## src/rtl/dbg_bus_master.sv

```systemverilog
// Debug-unit Wishbone slave to multiplexed system-bus master, one single-beat transaction per cycle.
// Optional data-wait timeout is enabled by defining DBG_BUS_TIMEOUT_EN.
module dbg_bus_master #(
    parameter int TIMEOUT_CYCLES = 255,
    parameter int TIMEOUT_W      = 8
) (
    input  logic        system_clock,
    input  logic        system_reset_n,
    input  logic [31:0] wb_adr_i,
    input  logic [31:0] wb_dat_i,
    input  logic [3:0]  wb_sel_i,
    input  logic        wb_we_i,
    input  logic        wb_cyc_i,
    input  logic        wb_stb_i,
    output logic [31:0] wb_dat_o,
    output logic        wb_ack_o,
    output logic        wb_err_o,
    output logic        request,
    input  logic        transactionGranted,
    output logic [31:0] address_dataOUT,
    output logic [3:0]  byte_enablesOUT,
    output logic [7:0]  burstSizeOUT,
    output logic        read_n_writeOUT,
    output logic        begin_transactionOUT,
    output logic        end_transactionOUT,
    output logic        data_validOUT,
    output logic        busyOUT,
    input  logic [31:0] address_dataIN,
    input  logic        end_transactionIN,
    input  logic        data_validIN,
    input  logic        busyIN,
    input  logic        errorIN
);

    typedef enum logic [3:0] {
        S_IDLE, S_REQ, S_BEGIN, S_WDATA, S_WEND, S_RWAIT, S_ABORT, S_ACK, S_ERR
    } state_t;

    state_t      state_q, state_d;
    logic [31:0] adr_q, adr_d, wdat_q, wdat_d, rdata_q, rdata_d;
    logic [3:0]  sel_q, sel_d;
    logic        we_q, we_d, got_data_q, got_data_d, abandon_q, abandon_d;
    logic        request_q, request_d, begin_q, begin_d, end_q, end_d;
    logic        dvalid_q, dvalid_d, rnw_q, rnw_d, ack_q, ack_d, err_q, err_d;
    logic [31:0] ad_out_q, ad_out_d;
    logic [3:0]  be_q, be_d;
    logic        expired;

    if (TIMEOUT_CYCLES >= (1 << TIMEOUT_W)) begin : g_bad_timeout_w
        $error("TIMEOUT_W too narrow for TIMEOUT_CYCLES");
    end

`ifdef DBG_BUS_TIMEOUT_EN
    logic [TIMEOUT_W-1:0] tmo_cnt_q, tmo_cnt_d;

    // Counter is zero in the first wait cycle, so expiry at N-1 ends the wait after N cycles.
    always_comb begin
        tmo_cnt_d = '0;
        if (state_q == S_WDATA || state_q == S_RWAIT) tmo_cnt_d = tmo_cnt_q + 1'b1;
    end

    always_ff @(posedge system_clock or negedge system_reset_n) begin
        if (!system_reset_n) tmo_cnt_q <= '0;
        else                 tmo_cnt_q <= tmo_cnt_d;
    end

    assign expired = (tmo_cnt_q == TIMEOUT_W'(TIMEOUT_CYCLES - 1));
`else
    assign expired = 1'b0;
`endif

    always_comb begin
        state_d    = state_q;
        adr_d      = adr_q;
        wdat_d     = wdat_q;
        sel_d      = sel_q;
        we_d       = we_q;
        rdata_d    = rdata_q;
        got_data_d = got_data_q;
        abandon_d  = abandon_q;

        case (state_q)
            S_IDLE: if (wb_cyc_i && wb_stb_i && !ack_q && !err_q) begin
                adr_d      = wb_adr_i;
                wdat_d     = wb_dat_i;
                sel_d      = wb_sel_i;
                we_d       = wb_we_i;
                got_data_d = 1'b0;
                abandon_d  = 1'b0;
                state_d    = S_REQ;
            end
            S_REQ:   if (transactionGranted) state_d = S_BEGIN;
            S_BEGIN: state_d = we_q ? S_WDATA : S_RWAIT;
            S_WDATA: begin
                if (errorIN)      state_d = S_ABORT;
                else if (!busyIN) state_d = S_WEND;
                else if (expired) state_d = S_ABORT;
            end
            S_WEND:  state_d = S_ACK;
            S_RWAIT: begin
                if (errorIN) begin
                    state_d = S_ERR;
                end else begin
                    if (data_validIN) begin
                        rdata_d    = address_dataIN;
                        got_data_d = 1'b1;
                    end
                    if (end_transactionIN)
                        state_d = (data_validIN || got_data_q) ? S_ACK : S_ERR;
                    else if (expired)
                        state_d = S_ABORT;
                end
            end
            S_ABORT: state_d = S_ERR;
            default: state_d = S_IDLE;
        endcase

        if (state_q != S_IDLE && !wb_cyc_i) abandon_d = 1'b1;

        // Outputs are decoded from the next state so every bus output comes straight from a flop.
        request_d = 1'b0;
        begin_d   = 1'b0;
        end_d     = 1'b0;
        dvalid_d  = 1'b0;
        rnw_d     = 1'b0;
        ack_d     = 1'b0;
        err_d     = 1'b0;
        ad_out_d  = '0;
        be_d      = '0;
        case (state_d)
            S_REQ:   request_d = 1'b1;
            S_BEGIN: begin
                begin_d  = 1'b1;
                ad_out_d = adr_q;
                be_d     = sel_q;
                rnw_d    = ~we_q;
            end
            S_WDATA: begin
                ad_out_d = wdat_q;
                dvalid_d = 1'b1;
            end
            S_WEND, S_ABORT: end_d = 1'b1;
            S_ACK:   ack_d = ~abandon_d;
            S_ERR:   err_d = ~abandon_d;
            default: ;
        endcase
    end

    always_ff @(posedge system_clock or negedge system_reset_n) begin
        if (!system_reset_n) begin
            state_q    <= S_IDLE;
            adr_q      <= '0;
            wdat_q     <= '0;
            sel_q      <= '0;
            we_q       <= 1'b0;
            rdata_q    <= '0;
            got_data_q <= 1'b0;
            abandon_q  <= 1'b0;
            request_q  <= 1'b0;
            begin_q    <= 1'b0;
            end_q      <= 1'b0;
            dvalid_q   <= 1'b0;
            rnw_q      <= 1'b0;
            ack_q      <= 1'b0;
            err_q      <= 1'b0;
            ad_out_q   <= '0;
            be_q       <= '0;
        end else begin
            state_q    <= state_d;
            adr_q      <= adr_d;
            wdat_q     <= wdat_d;
            sel_q      <= sel_d;
            we_q       <= we_d;
            rdata_q    <= rdata_d;
            got_data_q <= got_data_d;
            abandon_q  <= abandon_d;
            request_q  <= request_d;
            begin_q    <= begin_d;
            end_q      <= end_d;
            dvalid_q   <= dvalid_d;
            rnw_q      <= rnw_d;
            ack_q      <= ack_d;
            err_q      <= err_d;
            ad_out_q   <= ad_out_d;
            be_q       <= be_d;
        end
    end

    assign wb_dat_o             = rdata_q;
    assign wb_ack_o             = ack_q;
    assign wb_err_o             = err_q;
    assign request              = request_q;
    assign address_dataOUT      = ad_out_q;
    assign byte_enablesOUT      = be_q;
    assign burstSizeOUT         = '0;
    assign read_n_writeOUT      = rnw_q;
    assign begin_transactionOUT = begin_q;
    assign end_transactionOUT   = end_q;
    assign data_validOUT        = dvalid_q;
    assign busyOUT              = 1'b0;

endmodule

```

## config.mk

```make
export PLATFORM = asap7
export DESIGN_NAME = dbg_bus_master
export DESIGN_NICKNAME = d
export VERILOG_FILES = /design/src/rtl/dbg_bus_master.sv
export SDC_FILE = /design/constraint.sdc
export NUM_CORES = 1
export LEC_CHECK = 0
export ABC_AREA = 1
export BUFFER_PORTS_ARGS = -buffer_cell BUFx2_ASAP7_75t_R
export CAP_MARGIN = 5
export CORE_AREA = 1.5 1.5 17.1 17.3
export CORNER = BC
export CTS_CLUSTER_SIZE = 24
export DETAILED_ROUTE_END_ITERATION = 6
export DIE_AREA = 0 0 18.6 18.8
export GPL_TIMING_DRIVEN = 0
export PLACE_DENSITY_LB_ADDON = 0.08
export REMOVE_ABC_BUFFERS = 1
export SLEW_MARGIN = 20
export SYNTH_ARGS = -nofsm -noshare
export SYNTH_HDL_FRONTEND = slang
export SYNTH_SLANG_ARGS = --single-unit
```

## constraint.sdc

```tcl
# times in ps, capacitances in fF
create_clock -name system_clock -period 220 [get_ports system_clock]
set_clock_uncertainty 5 [all_clocks]
set_input_delay 33 -clock system_clock [delete_from_list [all_inputs] [get_ports system_clock]]
set_output_delay 33 -clock system_clock [all_outputs]
set_load 0.5 [all_outputs]
```

==> results of run 1 <==
[through the flow]
step           power, mW  instance area [um2]
4_1_cts             4.75                  144
6_report            4.86                  149
3_3_place_gp        3.52                  117
2_1_floorplan       3.10                 99.7
5_1_grt             5.04                  149
3_5_place_dp        3.52                  119
[critical path, stage by stage (launching register included)]
cell and delay (ps):
DFFASRHQNx1 47, BUFx3 19, INVx3 8, NOR2x2 18, NAND3x2 21, NOR2x1 15
NOR3x1 17, NOR2x2 17, NAND2x2 21, BUFx4f 21, OAI21x1 7
[placed cells by master, fill, tap and decap left out, types with 10 or more instances in the layout]
master | synthesis | layout
DFFASRHQNx1 | 150 | 150
NAND2x2 | 4 | 10
BUFx3 | 1 | 33
OA21x2 | 70 | 70
BUFx10 | 0 | 18
NAND2x1 | 82 | 77
OAI21x1 | 35 | 35
BUFx2 | 35 | 412
INVx1 | 95 | 93
AO21x1 | 34 | 34
OR2x2 | 35 | 35
TIEHIx1 | 1 | 150
NOR2x1 | 51 | 46
[cells by family after synthesis]
family | share of synthesized area [%]
simple gates | 17.6
other cells | 0.0912
buf+inv | 7.66
compound gates | 15.3
flops | 59.3
[where the power goes]
part	leakage, nW	total, mW	switching, mW	internal, mW
logic	58.7	2.02	0.878	1.14
clock network	4.54	0.972	0.442	0.530
registers	17.6	1.87	0.283	1.58
total	80.8	4.86	1.60	3.26
[sequential cells by signal, indices dropped and copies added (netlist names), 4 cells and up]
name             cells
address_dataOUT     32
adr_q               32
wb_dat_o            32
wdat_q              32
byte_enablesOUT      4
sel_q                4
state_q              4
[area by class of cell]
type                    count  area share [%]
repair buffers            473            26.1
clock buffers              20            2.62
tie cells                 159            4.67
clock inverters            11           0.998
inverters                  97            2.92
flip-flops and latches    150            38.2
multi-input cells         330            22.2
well taps                 116            2.27
[metal layers]
layer,global-route usage (%),vias to the layer above
M7,0,-
M2,18.3,4046
M4,2.37,106
M5,2.62,0
M3,14.4,380
M1,-,2938
M6,0,0
[path summary, 6_finish.rpt]
path | from | end | slack (ps) | depth (start not counted)
setup / recovery | state_q[1] | address_dataOUT[10] | -8 | 10
hold / removal | address_dataIN[23] | wb_dat_o[23] | 2 | 4
setup reg to reg | state_q[1] | address_dataOUT[10] | -8 | 10
hold reg to reg | wdat_q[9] | address_dataOUT[9] | 31 | 1
max in group asynchronous | system_reset_n | address_dataOUT[6] | 151 | 4
min in group asynchronous | system_reset_n | end_transactionOUT | 5 | 4
[repair_timing]
item	in CTS	in global routing
setup endpoints to repair	104	87
pin swaps	16	23
resized for setup	16	27
hold buffers	212	16
setup buffers	28	16
endpoints found under the hold margin	138	16
gates cloned	6	9
==> results.json, run 1 <==
{
  "status": "finished with violations",
  "violations": "setup timing",
  "dr_wl_m3_um": 1090,
  "synth.avg_cell_area_um2": 0.156,
  "numCtsBuffers": 17,
  "grt_start_max_net_pins": 60,
  "finalNetCount": 1338,
  "min_path_type": "in -> reg",
  "finalNonFillerCells": 1356,
  "rows": 58,
  "wl_per_cell_um": 1.69,
  "num_io_pins": 194,
  "drcViolationCount": 0,
  "clk_pin_slew_ps": 13,
  "dp_cells": 1040,
  "synth_warnings": 1,
  "cp.required_ps": 270,
  "rsz0062_at_grt": "yes",
  "grt-ovfl-total": 0,
  "cp_data_arrival_time_ps": 278,
  "wl_m4_um": 191,
  "htreeDepth": 4,
  "grt_pass1_wl_um": 3440,
  "timing.fmax_ghz": 4.39,
  "via_per_inst": 5.51,
  "critPathMaxFanout": 5,
  "ys_types": 23,
  "die_w_um": 18.6,
  "dp_hpwl_um": 1370,
  "setup_ws_ps": -7.94,
  "synth_seq_area_share_pct": 59.3,
  "cp-start-kind": "flop",
  "dr.pass1.iters": 4,
  "holdWs_ps": 2.33,
  "fin_setup_tns_ps": -196,
  "hold_violations": 0,
  "syn_area_um2": 95.9,
  "io_buffers": 184,
  "period_share_pct": 104,
  "top_layer_used": "M5",
  "ys_ff_latch": 150,
  "crit_type": "reg -> reg",
  "async_flop_share_pct": 100,
  "synth_common_cells": "DFFASRHQNx1, INVx1, NAND2x1",
  "pre_cts_slack_ps": -144,
  "clock_latency_ps": 62,
  "wl_m2_um": 916,
  "synth_top_area_cell": "DFFASRHQNx1",
  "worst_slew_pin_slew_ps": 111,
  "finalCoreUtilization_pct": 61.2,
  "worst_ir_drop_vdd_mv": 9.44,
  "synth_top_cells_by_area": "DFFASRHQNx1, NAND2x1, OA21x2",
  "vias": 7470,
  "fillers": 1279,
  "power_leakage_nw": 80.8,
  "yosysTopAreaCellShare_pct": 59.3,
  "slew_headroom_pct": 65.2,
  "core_um2": 244,
  "clock_sinks": 150,
  "start_util_pct": 39.4,
  "final_max_slew_viol_count": 0,
  "die_h_um": 18.8,
  "cts-root-buf": "BUFx4",
  "drv_cap": 0,
  "layout_min_cycle_time_ps": 228,
  "cts_tree": "built",
  "routabilityCongestion": 0.521,
  "first_global_vias": 7049,
  "synthFlopType": "DFFASRHQNx1",
  "drive_gt1_share_pct": 51.2,
  "cts_buffer_depth": 2,
  "setup_violations": 44,
  "ant_nets": 0,
  "multi_input_area_um2": 33.1,
  "p_per_area_mw_per_mm2": 32600,
  "antenna_cells": 0,
  "crit_path_end_kind": "flop",
  "drt-total-wl_um": 2300,
  "die_area_um2": 350,
  "post-synth-top-count-cell": "DFFASRHQNx1",
  "postSynthCellCount": 614,
  "seq_area_um2": 56.9,
  "grtUsageTotal_pct": 7.63,
  "drt_iter0_drc": 97,
  "syn2layout_area_growth_pct": 55.3
}
(Power assumes the default switching activity.)
==> inputs of run 2 (changes only) <==
--- a/config.mk
+++ b/config.mk
@@ -10,6 +10,7 @@
 export CAP_MARGIN = 5
 export CORE_AREA = 1.5 1.5 17.1 17.3
 export CORNER = BC
+export CTS_BUF_LIST = BUFx2_ASAP7_75t_R
 export CTS_CLUSTER_SIZE = 24
 export DETAILED_ROUTE_END_ITERATION = 6
 export DIE_AREA = 0 0 18.6 18.8
==> results.json, run 2 (synthesis results as in run 1) <==
{
  "fin_setup_tns_ps": -217,
  "antenna_cells": 0,
  "busiest_layer": "M2",
  "cp.required_ps": 260,
  "clock_sinks": 150,
  "cp_data_arrival_time_ps": 271,
  "clk_pin_slew_ps": 33,
  "die_w_um": 18.6,
  "num_io_pins": 194,
  "r2r_cells": 11,
  "numCtsBuffers": 17,
  "htreeDepth": 4,
  "layout_commonest_cell": "BUFx2",
  "critPathMaxFanout": 8,
  "r2r_slack_ps": -11,
  "clock_latency_ps": 62,
  "power_leakage_nw": 82.7,
  "rows": 58,
  "first_global_vias": 7074,
  "routabilityCongestion": 0.521,
  "cts-root-buf": "BUFx2",
  "ant_nets": 0,
  "r2r-start": "state_q[0]",
  "grtUsagem2_pct": 18.2,
  "die_h_um": 18.8,
  "wl_per_cell_um": 1.68,
  "die_area_um2": 350,
  "final_cell_mix": "BUFx2, DFFASRHQNx1, TIEHIx1, INVx1, NAND2x1",
  "drive_gt1_share_pct": 54.7,
  "slew_headroom_pct": 65.8,
  "cp-start-kind": "flop",
  "start_util_pct": 39.4,
  "dr.pass1.iters": 5,
  "grtUsagem4_pct": 2.78,
  "hold_violations": 0,
  "crit_type": "reg -> reg",
  "core_um2": 244,
  "final_area_um2": 153,
  "finalNetCount": 1415,
  "grt_start_max_net_pins": 60,
  "timing.fmax_ghz": 4.33,
  "vias": 7908,
  "dp_cells": 1040,
  "startpoint": "state_q[0]",
  "cts_buffer_depth": 2,
  "grt-ovfl-total": 0,
  "violations": "setup timing",
  "setup_violations": 47,
  "drt-total-wl_um": 2410,
  "crit_end": "address_dataOUT[8]",
  "pre_cts_slack_ps": -144,
  "place_area_um2": 119,
  "finalCoreUtilization_pct": 62.7,
  "status": "finished with violations",
  "via_per_inst": 5.52,
  "setup_ws_ps": -10.8,
  "drv_cap": 0,
  "finalNonFillerCells": 1433,
  "syn2layout_area_growth_pct": 59.2,
  "r2r_end": "address_dataOUT[8]",
  "worst_slew_pin_slew_ps": 109,
  "drcViolationCount": 0,
  "grtUsageTotal_pct": 7.71,
  "dp_hpwl_um": 1370,
  "grt_pass1_wl_um": 3470,
  "drt_iter0_drc": 130,
  "rsz0062_at_grt": "yes",
  "worst_ir_drop_vdd_mv": 10.4,
  "min_path_type": "in -> reg",
  "crit_path_end_kind": "flop",
  "p_per_area_mw_per_mm2": 29900,
  "layout_min_cycle_time_ps": 231,
  "use_m3_pct": 14.8,
  "final_max_slew_viol_count": 0,
  "period_share_pct": 105,
  "io_buffers": 184,
  "cts_tree": "built"
}
## run 2: cell types whose count changed in the layout (fill, tap and decap cells not counted), moves of 4 or more
| cell | before | now |
|---|---|---|
| NOR2x1 | 46 | 41 |
| BUFx2 | 412 | 509 |
| BUFx10 | 18 | 0 |
| BUFx3 | 33 | 29 |
| NOR2x2 | 8 | 13 |
## run 2: layout make-up
| type | count | area (um2) |
|---|---|---|
| inverters | 97 | 4.34 |
| clock inverters | 13 | 1.60 |
| fillers | 1268 | 90.8 |
| clock buffers | 18 | 1.31 |
| tie cells | 159 | 6.95 |
| flip-flops and latches | 150 | 56.9 |
| well taps | 116 | 3.38 |
| repair buffers | 550 | 44.8 |
| multi-input cells | 330 | 33.5 |
## run 2: timing repair
action / CTS / global route
hold buffers: 221 / 87
setup buffers: 24 / 17
gates resized for setup: 9 / 47
endpoints found under the hold margin: 139 / 80
setup endpoints to repair: 118 / 93
cloned: 6 / 9
pin swaps: 18 / 24
## run 2: worst max-delay path, cell delays in order (launching register included)
cell and delay, ps:
DFFASRHQNx1 56, BUFx3 20, NOR2x1 10, INVx1 11, NOR2x2 12, NAND2x1 8, NAND2x1 10, NOR3x1 17
NOR2x2 18, NAND2x2 13, BUFx6f 19, OAI21x1 11
## run 2: power breakdown
group | switching [mW] | internal [mW]
Combinational | 0.904 | 1.23
Clock | 0.410 | 0.154
Sequential | 0.297 | 1.57
## run 2: metal layers
metal | share of wire [%] | vias up | wire length, um
M7 | 0 | - | 0
M6 | 0 | 0 | 0
M5 | 4.3 | 0 | 104
M4 | 8.9 | 101 | 213
M3 | 49 | 422 | 1170
M2 | 38 | 4293 | 920
M1 | - | 3092 | -
## run 2: how the worst min path moves through the flow
stage / slack, ps / depth (start not counted) / to / from
after detailed placement: 34 / 1 / address_dataOUT[4] / wdat_q[4]
after global routing: -0.2 / 4 / sel_q[1] / wb_sel_i[1]
after CTS: -22 / 2 / wdat_q[3] / wb_dat_i[3]
after global placement: 34 / 1 / address_dataOUT[14] / wdat_q[14]
final: 6 / 4 / state_q[2] / end_transactionIN
after floorplan: 11 / 0 / abandon_q / system_reset_n
## run 2: stage by stage
stage          power (mW)  hold WS (ps)
2_1_floorplan        3.10          11.1
3_3_place_gp         3.52          33.6
3_5_place_dp         3.52          33.8
4_1_cts              4.39         -21.7
5_1_grt              4.74        -0.164
6_report             4.57          5.81
==> inputs of run 3 (changes only) <==
--- a/config.mk
+++ b/config.mk
@@ -16,6 +16,7 @@
 export DIE_AREA = 0 0 18.6 18.8
 export GPL_TIMING_DRIVEN = 0
 export PLACE_DENSITY_LB_ADDON = 0.08
+export RECOVER_POWER = 25
 export REMOVE_ABC_BUFFERS = 1
 export SLEW_MARGIN = 20
 export SYNTH_ARGS = -nofsm -noshare
==> results.json, run 3 (synthesis results as in run 1) <==
{
  "grtUsagem2_pct": 18.2,
  "numCtsBuffers": 17,
  "critPathMaxFanout": 8,
  "fillers": 1271,
  "power.total_mw": 4.56,
  "cts-root-buf": "BUFx2",
  "pwr-share-seq_pct": 41.1,
  "cts_tree": "built",
  "first_global_vias": 7074,
  "drt-total-wl_um": 2400,
  "worst-path-buf-inv": 3,
  "wl_per_cell_um": 1.68,
  "setup_violations": 45,
  "worst_slew_pin_slew_ps": 221,
  "final_area_um2": 152,
  "grt-ovfl-total": 0,
  "use_m3_pct": 14.8,
  "start_util_pct": 39.4,
  "num_io_pins": 194,
  "busiest_layer": "M2",
  "syn2layout_area_growth_pct": 58.7,
  "min_path_type": "in -> reg",
  "slew_headroom_pct": 31.0,
  "rsz0062_at_grt": "yes",
  "drt_iter0_drc": 121,
  "grtUsagem4_pct": 2.78,
  "violations": "setup timing",
  "clock_sinks": 150,
  "dr.pass1.iters": 5,
  "grt_pass1_wl_um": 3470,
  "status": "finished with violations",
  "r2r_cells": 11,
  "cp_top_family": "simple AND/OR/NAND/NOR gates",
  "slowest_stage": "DFFASRHQNx1",
  "hold_violations": 0,
  "combPwrFrac_pct": 46.6,
  "p_int_mw": 2.95,
  "hold_end": "sel_q[1]",
  "clkPwrFrac_pct": 12.4,
  "cts_buffer_depth": 2,
  "drv_cap": 0,
  "drcViolationCount": 0,
  "clock_latency_ps": 62,
  "min_path_cells": 4,
  "final_cell_mix": "BUFx2, DFFASRHQNx1, TIEHIx1, INVx1, NAND2x1",
  "crit_type": "reg -> reg",
  "io_buffers": 184,
  "r2r_slack_ps": -11,
  "p_sw_mw": 1.61,
  "die_h_um": 18.8,
  "ant_nets": 0,
  "dp_hpwl_um": 1370,
  "grt_start_max_net_pins": 60,
  "die_w_um": 18.6,
  "cp-start-kind": "flop",
  "drive_gt1_share_pct": 54.7,
  "final_max_slew_viol_count": 0,
  "clk_pin_slew_ps": 27,
  "routabilityCongestion": 0.521,
  "timing.fmax_ghz": 4.33,
  "core_um2": 244,
  "finalNetCount": 1415,
  "layout_commonest_cell": "BUFx2",
  "p_per_area_mw_per_mm2": 30000,
  "layout_min_cycle_time_ps": 231,
  "r2r_end": "address_dataOUT[8]",
  "cp_data_arrival_time_ps": 271,
  "htreeDepth": 4,
  "rows": 58,
  "r2r-start": "state_q[0]",
  "cp_cell_sequence": "BUFx3 -> NOR2x1 -> INVx1 -> NOR2x2 -> NAND2x1 -> NAND2x1 -> NOR3x1 -> NOR2x2 -> NAND2x2 -> BUFx6f -> OAI21x1",
  "cp.required_ps": 260,
  "wl_m4_um": 219,
  "setup_ws_ps": -10.8,
  "critPathMaxStageDelay_ps": 56,
  "antenna_cells": 0,
  "dr_wl_m3_um": 1160,
  "holdCritStartpoint": "wb_sel_i[1]",
  "wl_m2_um": 918,
  "die_area_um2": 350,
  "grtUsageTotal_pct": 7.71,
  "place_area_um2": 119,
  "via_per_inst": 5.53,
  "worst_ir_drop_vdd_mv": 10.4,
  "power_leakage_nw": 82.2,
  "vias": 7919,
  "period_share_pct": 105,
  "sw_frac_of_total_pct": 35.3,
  "crit_path_end_kind": "flop"
}
[run 3: cell count changes in the layout (fill, tap and decap cells not counted)]
cell / delta
BUFx2: +2
BUFx16f: -2
[run 3: power groups by stage]
stage | Combinational, mW | Clock (mW) | Sequential [mW]
after floorplan | 1.22 | 0 | 1.88
after global placement | 1.61 | 0 | 1.91
after detailed placement | 1.62 | 0 | 1.90
after CTS | 1.95 | 0.574 | 1.86
after global routing | 2.24 | 0.603 | 1.90
final | 2.13 | 0.564 | 1.87
[run 3: worst max path at each step]
stage / from / end / slack, ps / cells after the start
finish: state_q[0] / address_dataOUT[8] / -11 / 11
global route: state_q[0] / address_dataOUT[8] / -18 / 11
CTS: state_q[1] / address_dataOUT[13] / -11 / 10
detailed placement: state_q[1] / address_dataOUT[16] / -144 / 8
global placement: state_q[1] / address_dataOUT[16] / -231 / 8
floorplan: state_q[1] / address_dataOUT[0] / -169 / 8
[run 3: timing repair]
item / 4_1_cts / 5_1_grt
gates resized for setup: 9 / 47
endpoints found under the setup margin: 118 / 93
pin swaps: 18 / 24
setup buffers: 24 / 17
endpoints found under the hold margin: 139 / 80
hold buffers: 221 / 87
gates cloned: 6 / 9
[run 3: cell type report]
type | instances | area, um2 | area share [%]
clock buffer | 18 | 1.31 | 0.862
clock inverter | 13 | 1.60 | 1.05
inverter | 97 | 4.34 | 2.85
multi-input combinational | 330 | 33.5 | 22.0
sequential | 150 | 56.9 | 37.3
tap | 116 | 3.38 | 2.22
tie | 159 | 6.95 | 4.57
timing repair buffer | 550 | 44.3 | 29.1
[run 3: metal layers]
layer,vias to the layer above,share of wire (%)
M3,419,48
M4,101,9.1
M7,-,0
M1,3092,-
M6,0,0
M2,4307,38
M5,0,4.3
[run 3: worst min-delay path, cell delays in order]
cell	delay [ps]
BUFx2	10
BUFx2	12
BUFx2	12
OA21x2	16
[run 3: through the flow]
stage / util, % / setup WS (ps) / cells / TNS [ps] / hold WS, ps
after CTS: 58.1 / -11.0 / 1321 / -510 / -21.7
after detailed placement: 48.9 / -144 / 1040 / -6400 / 33.8
after floorplan: - / -169 / 732 / -16221 / 11.1
after global routing: 62.5 / -17.8 / 1433 / -604 / -0.164
final: 62.5 / -10.8 / 1433 / -210 / 5.77
after global placement: 47.8 / -231 / 1032 / -24027 / 33.6
